File: src/rtl/pll_50_to_25.sv
// -----------------------------------------------------------------------------
// pll_50_to_25
//
// Behavioural clock divider with a lock indicator, standing in for a vendor
// PLL that turns a 50 MHz reference into 25 MHz. Everything runs on the rising
// edge of inclk0. No vendor primitives are used.
//
// Parameters
//   DIV          even integer, 2..256. c0 period in inclk0 cycles.
//   LOCK_CYCLES  1..65535. Number of c0 rising edges seen before locked rises.
//
// Ports
//   inclk0  in   reference clock; the only clock of the block
//   rst_n   in   asynchronous active-low reset
//   c0      out  inclk0/DIV, 50% duty; driven straight from a flip-flop
//   locked  out  sticky "c0 is stable" flag; clears only on reset
//
// Timing: the first inclk0 rising edge after reset release is edge k = 1.
// After edge k, c0 = 1 iff ((k-1) mod DIV) < DIV/2. So c0 first rises on
// edge 1. locked rises on the same edge that produces the LOCK_CYCLES-th
// rising edge of c0.
// -----------------------------------------------------------------------------
module pll_50_to_25 #(
   parameter int DIV         = 2,
   parameter int LOCK_CYCLES = 1024
) (
   input  logic inclk0,
   input  logic rst_n,
   output logic c0,
   output logic locked
);

   localparam int PW = $clog2(DIV);
   localparam int CW = $clog2(LOCK_CYCLES + 1);

   localparam logic [PW-1:0] PH_LAST  = PW'(DIV - 1);
   localparam logic [PW-1:0] PH_HALF  = PW'(DIV / 2);
   localparam logic [CW-1:0] LOCK_MAX = CW'(LOCK_CYCLES);

   logic [PW-1:0] phase_q, phase_d;
   logic          c0_q, c0_d;
   logic [CW-1:0] lock_cnt_q, lock_cnt_d;
   logic          locked_q, locked_d;
   logic          c0_rise;

   always_comb begin
      phase_d    = phase_q;
      c0_d       = 1'b0;
      c0_rise    = 1'b0;
      lock_cnt_d = lock_cnt_q;
      locked_d   = locked_q;

      // phase_q holds (k-1) mod DIV ahead of edge k. The output level for
      // edge k is therefore decoded from the current phase and registered.
      if (phase_q == PH_LAST) begin
         phase_d = '0;
      end else begin
         phase_d = phase_q + PW'(1);
      end
      c0_d = (phase_q < PH_HALF);

      // Count the edges where the registered c0 goes 0->1. The count
      // saturates so that a long run cannot wrap it.
      c0_rise = c0_d & ~c0_q;
      if (c0_rise && (lock_cnt_q != LOCK_MAX)) begin
         lock_cnt_d = lock_cnt_q + CW'(1);
      end

      // Sticky. Looking at lock_cnt_d makes locked rise on the same edge
      // as the final counted c0 rise, not one edge later.
      if (lock_cnt_d == LOCK_MAX) begin
         locked_d = 1'b1;
      end
   end

   always_ff @(posedge inclk0 or negedge rst_n) begin
      if (!rst_n) begin
         phase_q    <= '0;
         c0_q       <= 1'b0;
         lock_cnt_q <= '0;
         locked_q   <= 1'b0;
      end else begin
         phase_q    <= phase_d;
         c0_q       <= c0_d;
         lock_cnt_q <= lock_cnt_d;
         locked_q   <= locked_d;
      end
   end

   assign c0     = c0_q;
   assign locked = locked_q;

endmodule

File: config.mk
export PLATFORM = asap7
export DESIGN_NAME = pll_50_to_25
export DESIGN_NICKNAME = d
export VERILOG_FILES = /design/src/rtl/pll_50_to_25.sv
export SDC_FILE = /design/constraint.sdc
export NUM_CORES = 1
export LEC_CHECK = 0
export BUFFER_PORTS_ARGS = -buffer_cell BUFx3_ASAP7_75t_R
export CORE_MARGIN = 2
export CORE_UTILIZATION = 50
export CORNER = TC
export DETAILED_ROUTE_END_ITERATION = 10
export GPL_ROUTABILITY_DRIVEN = 0
export PLACE_DENSITY_LB_ADDON = 0.1
export SYNTH_ARGS = -nofsm -noshare
export SYNTH_HDL_FRONTEND = slang
export SYNTH_SLANG_ARGS = --single-unit
File: constraint.sdc
# times in ps, capacitances in fF
create_clock -name inclk0 -period 260 [get_ports inclk0]
set_clock_uncertainty 5 [all_clocks]
set_input_delay 26 -clock inclk0 [delete_from_list [all_inputs] [get_ports inclk0]]
set_output_delay 26 -clock inclk0 [all_outputs]
set_load 10 [all_outputs]
==> summary.json, run 1 <==
{
  "synthesis": {
    "asyncSetResetFlopFracSynth_pct": 100,
    "yosys.area.top_type_share_pct": 47.0,
    "synthesis.yosys.warnings": 1,
    "syn_area_um2": 10.5,
    "dominantRegCellSynth": "DFFASRHQNx1_ASAP7_75t_R",
    "synth.ff_latch_count": 13,
    "postSynthAreaPerCell_um2": 0.175,
    "dominant_combinational_cell_family_by_area_after_synthesis": "simple AND/OR/NAND/NOR gates",
    "synth_largest_area_cell": "DFFASRHQNx1_ASAP7_75t_R",
    "ys_types": 26,
    "post_synth_most_frequent_cells": "13 x DFFASRHQNx1_ASAP7_75t_R, 7 x XOR2x2_ASAP7_75t_R, 4 x NOR2x1_ASAP7_75t_R",
    "synth_top_cells_by_area": "DFFASRHQNx1_ASAP7_75t_R 47%, XOR2x2_ASAP7_75t_R 11%, NOR2x1_ASAP7_75t_R 3.3%",
    "synth_sequential_area_ratio_pct": 47.0,
    "synthesis.instances": 60,
    "yosys.area_share.adder_pct": 0,
    "synth_most_common_cell": "DFFASRHQNx1_ASAP7_75t_R",
    "post_synth_xor_area_fraction_pct": 13.8,
    "synth-compound-area-share_pct": 9.74,
    "synthSimpleGateAreaFrac_pct": 22.0
  },
  "global_routing": {
    "grt_use_m2_pct": 4.87,
    "grt_busiest_layer": "M2",
    "grt_start_max_net_pins": 14,
    "grt_use_total_pct": 2.52,
    "grt_util_m4_pct": 1.03,
    "first_global_vias": 602,
    "global_route.overflow_total": 0,
    "m3_usage_pct": 4.84,
    "grt_first_pass_wirelength_um": 243
  },
  "critical_path": {
    "critPathArrivalTime_ps": 270,
    "rr_endpoint": "lock_cnt_q[8]",
    "crit-reg2reg-launch": "lock_cnt_q[0]",
    "setup.worst_path.start": "lock_cnt_q[0]",
    "reg2reg_depth": 5,
    "r2r_setup_slack_ps": 10,
    "critical_path.startpoint_type": "flip-flop",
    "worst-setup-path-type": "flip-flop to flip-flop",
    "end_kind": "flip-flop",
    "max_fo_critical_path": 5,
    "timing.critical_path.required_ps": 280,
    "cp-endpoint": "lock_cnt_q[8]"
  },
  "final_layout": {
    "drive_above_1_share_pct": 36.9,
    "area_delta_synth_final_pct": 22.1,
    "final_net_count": 87,
    "finalCoreUtilization_pct": 66.1,
    "antenna_cells": 0
  },
  "power": {
    "design_power_total_uw": 75.0,
    "total_leakage_power_uw": 0.0105,
    "ir_worst_vdd_mv": 1.95,
    "power.density_cell_area_nw_per_um2": 5860
  },
  "clock_network": {
    "ctsRootBufferMaster": "BUFx2_ASAP7_75t_R",
    "post_cts_repair_resize_count": 0,
    "tritoncts_clock_tree": "built",
    "clock_transition_at_the_registers_of_the_reported_paths_ps": 24,
    "ctsHtreeMaxLevel": 1,
    "worst_skew_pair.late_latency_ps": 41,
    "cts.path.max_buffers": 2,
    "cts_made_buffers": 3,
    "cts_num_sinks": 13
  },
  "worst_hold_path": {
    "hp-class": "input port to asynchronous set/reset pin"
  },
  "drt": {
    "detail_route.wl_per_cell_um": 1.19,
    "vias": 595,
    "drt_iter0_drc": 12,
    "routed_via_density": 5.13,
    "totalWireLength_um": 138,
    "route.antenna.remaining_nets": 0,
    "first_pass_iters": 3,
    "drcViolationCount": 0
  },
  "sta": {
    "worst-slew-pin-transition_ps": 60.7,
    "drv_slew": 0,
    "finalSetupViolCount": 0,
    "grt_setup_unrepaired": "false",
    "final_hold_viol_count": 0,
    "tns_ps": 0,
    "final_period_minus_worst_setup_slack_ps": 250,
    "slew_headroom_pct": 81.0,
    "max_freq_ghz": 4.00,
    "finalCritPeriodShare_pct": 96.1
  },
  "die": {
    "placementRows": 16,
    "design.portCount": 4,
    "dieArea_um2": 73.6,
    "core-area_um2": 19.4,
    "dieHeight_um": 8.58,
    "start_util_pct": 54.1,
    "die-width_um": 8.58
  },
  "place": {
    "portBuffers": 3,
    "detailedPlacementHpwl_um": 109
  },
  "job": {
    "timing.max_cap.violations": 0
  },
  "run_status": {
    "run_status": "finished, final reports clean"
  }
}
-- power breakdown --
group | leakage (uW) | internal (uW) | switching [uW]
logic | 0.00809 | 0.681 | 2.57
clock network | 0.000273 | 15.6 | 18.7
registers | 0.00210 | 37.5 | 0
-- metrics by stage --
stage          area (um^2)  hold WS, ps  setup slack, ps  instances
6_report              12.8         7.96             10.2        116
5_1_grt               12.8         6.68             1.85        116
4_1_cts               12.8         7.81             9.13        116
3_5_place_dp          12.4         21.7             14.9        110
3_3_place_gp          12.4         21.6             15.2        110
2_1_floorplan         11.0       -0.163            -3.91         72
-- timing repair --
action | 4_1_cts | 5_1_grt
hold buffers | 2 | 0
hold endpoints to repair | 13 | 0
setup buffers | 0 | 0
setup endpoints to repair | 0 | 0
-- state kept, by name, summed over array words and instances (netlist names) --
register,count
c0,1
lock_cnt_q,11
locked,1
-- per-layer routing --
| layer | routed length [um] | part of all wire [%] |
|---|---|---|
| M7 | 0 | 0 |
| M6 | 0 | 0 |
| M5 | 6 | 4.3 |
| M4 | 6 | 4.3 |
| M3 | 66 | 48 |
| M2 | 58 | 42 |
-- cells in the final DEF (no fill, tap or decap), drive strengths merged, types with 2 or more instances in the layout --
| master | Yosys | routed |
|---|---|---|
| AND2 | 2 | 2 |
| AND4 | 2 | 2 |
| AND5 | 2 | 2 |
| AO21 | 2 | 2 |
| BUF | 3 | 15 |
| DFFASRHQN | 13 | 13 |
| INV | 4 | 4 |
| NAND2 | 2 | 2 |
| NOR2 | 4 | 4 |
| NOR3 | 2 | 2 |
| OAI21 | 3 | 3 |
| OR3 | 3 | 3 |
| OR5 | 2 | 2 |
| TIEHI | 1 | 13 |
| XNOR2 | 2 | 2 |
| XOR2 | 7 | 7 |
-- critical path, cell delays in order (launching register included) --
cell                     delay (ps)
DFFASRHQNx1_ASAP7_75t_R          79
NOR2x1_ASAP7_75t_R               30
NAND3x1_ASAP7_75t_R              23
OR3x1_ASAP7_75t_R                37
OR2x2_ASAP7_75t_R                26
XOR2x2_ASAP7_75t_R               32
-- kinds of logic after synthesis --
group                  count (synthesis)
AO/OA/AOI/OAI                          8
XOR/XNOR                               9
buffers and inverters                  7
flip-flops                            13
other                                  1
AND/OR/NAND/NOR                       22
-- worst min path at each step --
| stage | from | end | slack [ps] | cells after the start |
|---|---|---|---|---|
| 2_1_floorplan | rst_n | c0 | -0.2 | 0 |
| 3_3_place_gp | rst_n | lock_cnt_q[8] | 22 | 1 |
| 3_5_place_dp | rst_n | lock_cnt_q[8] | 22 | 1 |
| 4_1_cts | rst_n | lock_cnt_q[8] | 8 | 3 |
| 5_1_grt | rst_n | lock_cnt_q[9] | 7 | 3 |
| 6_report | rst_n | locked | 8 | 3 |
-- layout make-up --
| type | instances | area [um^2] |
|---|---|---|
| fill | 109 | 6.56 |
| sequential | 13 | 4.93 |
| multi-input combinational | 39 | 4.77 |
| timing repair buffer | 11 | 0.991 |
| clock buffer | 4 | 0.292 |
| tie | 13 | 0.569 |
| inverter | 4 | 0.321 |
| tap | 32 | 0.933 |
Note: power is estimated with default switching activity, not from simulation.
==> inputs of run 2 (changes only) <==
clock period = 210 ps   (was 260 ps; I/O delays follow)
==> summary.json, run 2 (synthesized netlist as in run 1, its figures left out) <==
{
  "drt": {
    "wirelength_m2_um": 64,
    "drt_iter0_drc": 18,
    "totalWireLength_um": 167,
    "drcViolationCount": 0,
    "detail_route.wl_per_cell_um": 1.23,
    "wl_m4_um": 9,
    "vias": 694,
    "route.antenna.remaining_nets": 0,
    "wl_m3_um": 88,
    "routed_via_density": 5.10,
    "first_pass_iters": 3,
    "uppermost_routed_layer": "M5"
  },
  "sta": {
    "final_period_minus_worst_setup_slack_ps": 245,
    "tns_ps": -200,
    "worst-slew-pin-transition_ps": 58.0,
    "worst_case_setup_margin_in_the_final_layout_ps": -35.3,
    "grt_setup_unrepaired": "true",
    "final_hold_viol_count": 0,
    "finalCritPeriodShare_pct": 117,
    "drv_slew": 0,
    "slew_headroom_pct": 81.9,
    "max_freq_ghz": 4.08,
    "finalSetupViolCount": 9
  },
  "global_routing": {
    "first_global_vias": 666,
    "grt_use_total_pct": 2.79,
    "grt_start_max_net_pins": 14,
    "grt_first_pass_wirelength_um": 273,
    "global_route.overflow_total": 0
  },
  "clock_network": {
    "cts_made_buffers": 3,
    "tritoncts_clock_tree": "built",
    "cts.path.max_buffers": 2,
    "cts_num_sinks": 13,
    "ctsRootBufferMaster": "BUFx2_ASAP7_75t_R",
    "ctsHtreeMaxLevel": 1,
    "clock_transition_at_the_registers_of_the_reported_paths_ps": 24,
    "worst_skew_pair.late_latency_ps": 41
  },
  "die": {
    "placementRows": 16,
    "core-area_um2": 19.4,
    "die-width_um": 8.58,
    "design.portCount": 4,
    "dieHeight_um": 8.58,
    "start_util_pct": 54.1,
    "dieArea_um2": 73.6
  },
  "final_layout": {
    "regMostFlops": "lock_cnt_q",
    "layout_commonest_cell": "BUFx3_ASAP7_75t_R",
    "layout.cells.most_common_list": "24 x BUFx3_ASAP7_75t_R, 13 x DFFASRHQNx1_ASAP7_75t_R, 13 x TIEHIx1_ASAP7_75t_R, 7 x XOR2x2_ASAP7_75t_R, 6 x BUFx2_ASAP7_75t_R",
    "antenna_cells": 0,
    "flip_flop_count_of_the_largest_register_all_copies_and_words_added": 11,
    "final-seq-area_um2": 4.93,
    "multi_input_gate_area_in_the_final_layout_um2": 4.83,
    "finalCoreUtilization_pct": 77.9,
    "final_net_count": 107,
    "drive_above_1_share_pct": 50.0,
    "area_delta_synth_final_pct": 43.8,
    "final.fill_count": 101,
    "fin_area_um2": 15.1
  },
  "place": {
    "dpl_worst_slack_ps": -35.8,
    "portBuffers": 3,
    "dpl-instance-area_um2": 13.6,
    "detailedPlacementHpwl_um": 124
  },
  "critical_path": {
    "end_kind": "flip-flop",
    "max_fo_critical_path": 4,
    "worstPathCellList": "AND4x1 -> AND4x1 -> OA211x2 -> AO21x1 -> AO31x2",
    "timing.critical_path.required_ps": 230,
    "cpMostUsedCell": "AND4x1_ASAP7_75t_R",
    "critical_path.n_buffers_inverters": 0,
    "critical_path.startpoint_type": "flip-flop",
    "critPathArrivalTime_ps": 265,
    "worst-setup-path-type": "flip-flop to flip-flop",
    "critical_path.max_stage_delay_ps": 73,
    "timing.critical_path.slowest_stage_cell": "DFFASRHQNx1_ASAP7_75t_R",
    "critPathTopFamily": "simple AND/OR/NAND/NOR gates"
  },
  "worst_hold_path": {
    "hp-class": "input port to asynchronous set/reset pin"
  },
  "power": {
    "total_leakage_power_uw": 0.0163,
    "power.density_cell_area_nw_per_um2": 6170,
    "ir_worst_vdd_mv": 2.26
  },
  "run_status": {
    "run_status": "finished with violations",
    "failed_checks": "negative setup slack"
  },
  "job": {
    "timing.max_cap.violations": 0
  }
}
==> run 2: changes by cell type in the layout (fill, tap and decap cells not counted) <==
cell                 delta
BUFx3_ASAP7_75t_R      +16
NOR2x2_ASAP7_75t_R      +1
BUFx12f_ASAP7_75t_R     +2
NOR2x1_ASAP7_75t_R      -1
BUFx6f_ASAP7_75t_R      +2
==> run 2: final timing paths <==
check / from / endpoint / slack, ps / depth (start not counted)
max: lock_cnt_q[2] / locked / -35 / 5
min: rst_n / locked / 3 / 3
max reg2reg: lock_cnt_q[2] / locked / -35 / 5
min reg2reg: locked / locked / 58 / 2
max in group asynchronous: rst_n / lock_cnt_q[10] / 177 / 3
min in group inclk0: locked / locked / 58 / 2
==> run 2: layout make-up <==
type | count | area share, %
Clock buffer | 4 | 1.93
Inverter | 4 | 2.13
Multi-Input combinational cell | 39 | 32.0
Sequential cell | 13 | 32.7
Tap cell | 32 | 6.19
Tie cell | 13 | 3.77
Timing Repair Buffer | 31 | 21.3
==> run 2: power breakdown <==
group	leakage (uW)	internal, uW	total [uW]	switching, uW
logic	0.0139	0.844	4.13	3.28
clock network	0.000273	19.3	42.5	23.2
registers	0.00210	46.4	46.4	0
total	0.0163	66.6	93.0	26.5
==> run 2: metrics by stage <==
| step | hold WS [ps] | cells | power (uW) |
|---|---|---|---|
| 2_1_floorplan | -5.16 | 72 | 49.5 |
| 3_3_place_gp | 16.6 | 124 | 51.3 |
| 3_5_place_dp | 16.6 | 124 | 51.3 |
| 4_1_cts | 3.51 | 132 | 93.5 |
| 5_1_grt | 3.30 | 136 | 95.4 |
| 6_report | 2.78 | 136 | 93.0 |
==> run 2: metal layers <==
metal,global-route usage [%],up-vias
M4,0.972,6
M6,0,0
M3,5.53,25
M2,5.83,383
M1,-,280
M5,1.20,0
M7,0,-
==> run 2: timing repair <==
item | CTS | global route
hold buffers | 2 | 0
endpoints found under the setup margin | 8 | 10
gates cloned | 0 | 0
hold endpoints to repair | 13 | 0
setup buffers | 2 | 4
resized for setup | 5 | 4
pin swaps | 9 | 2
==> run 2: worst register-to-register path, stage by stage (launching register included) <==
cell and delay [ps]:
DFFASRHQNx1_ASAP7_75t_R 73, AND4x1_ASAP7_75t_R 42, AND4x1_ASAP7_75t_R 38, OA211x2_ASAP7_75t_R 29
AO21x1_ASAP7_75t_R 19, AO31x2_ASAP7_75t_R 22
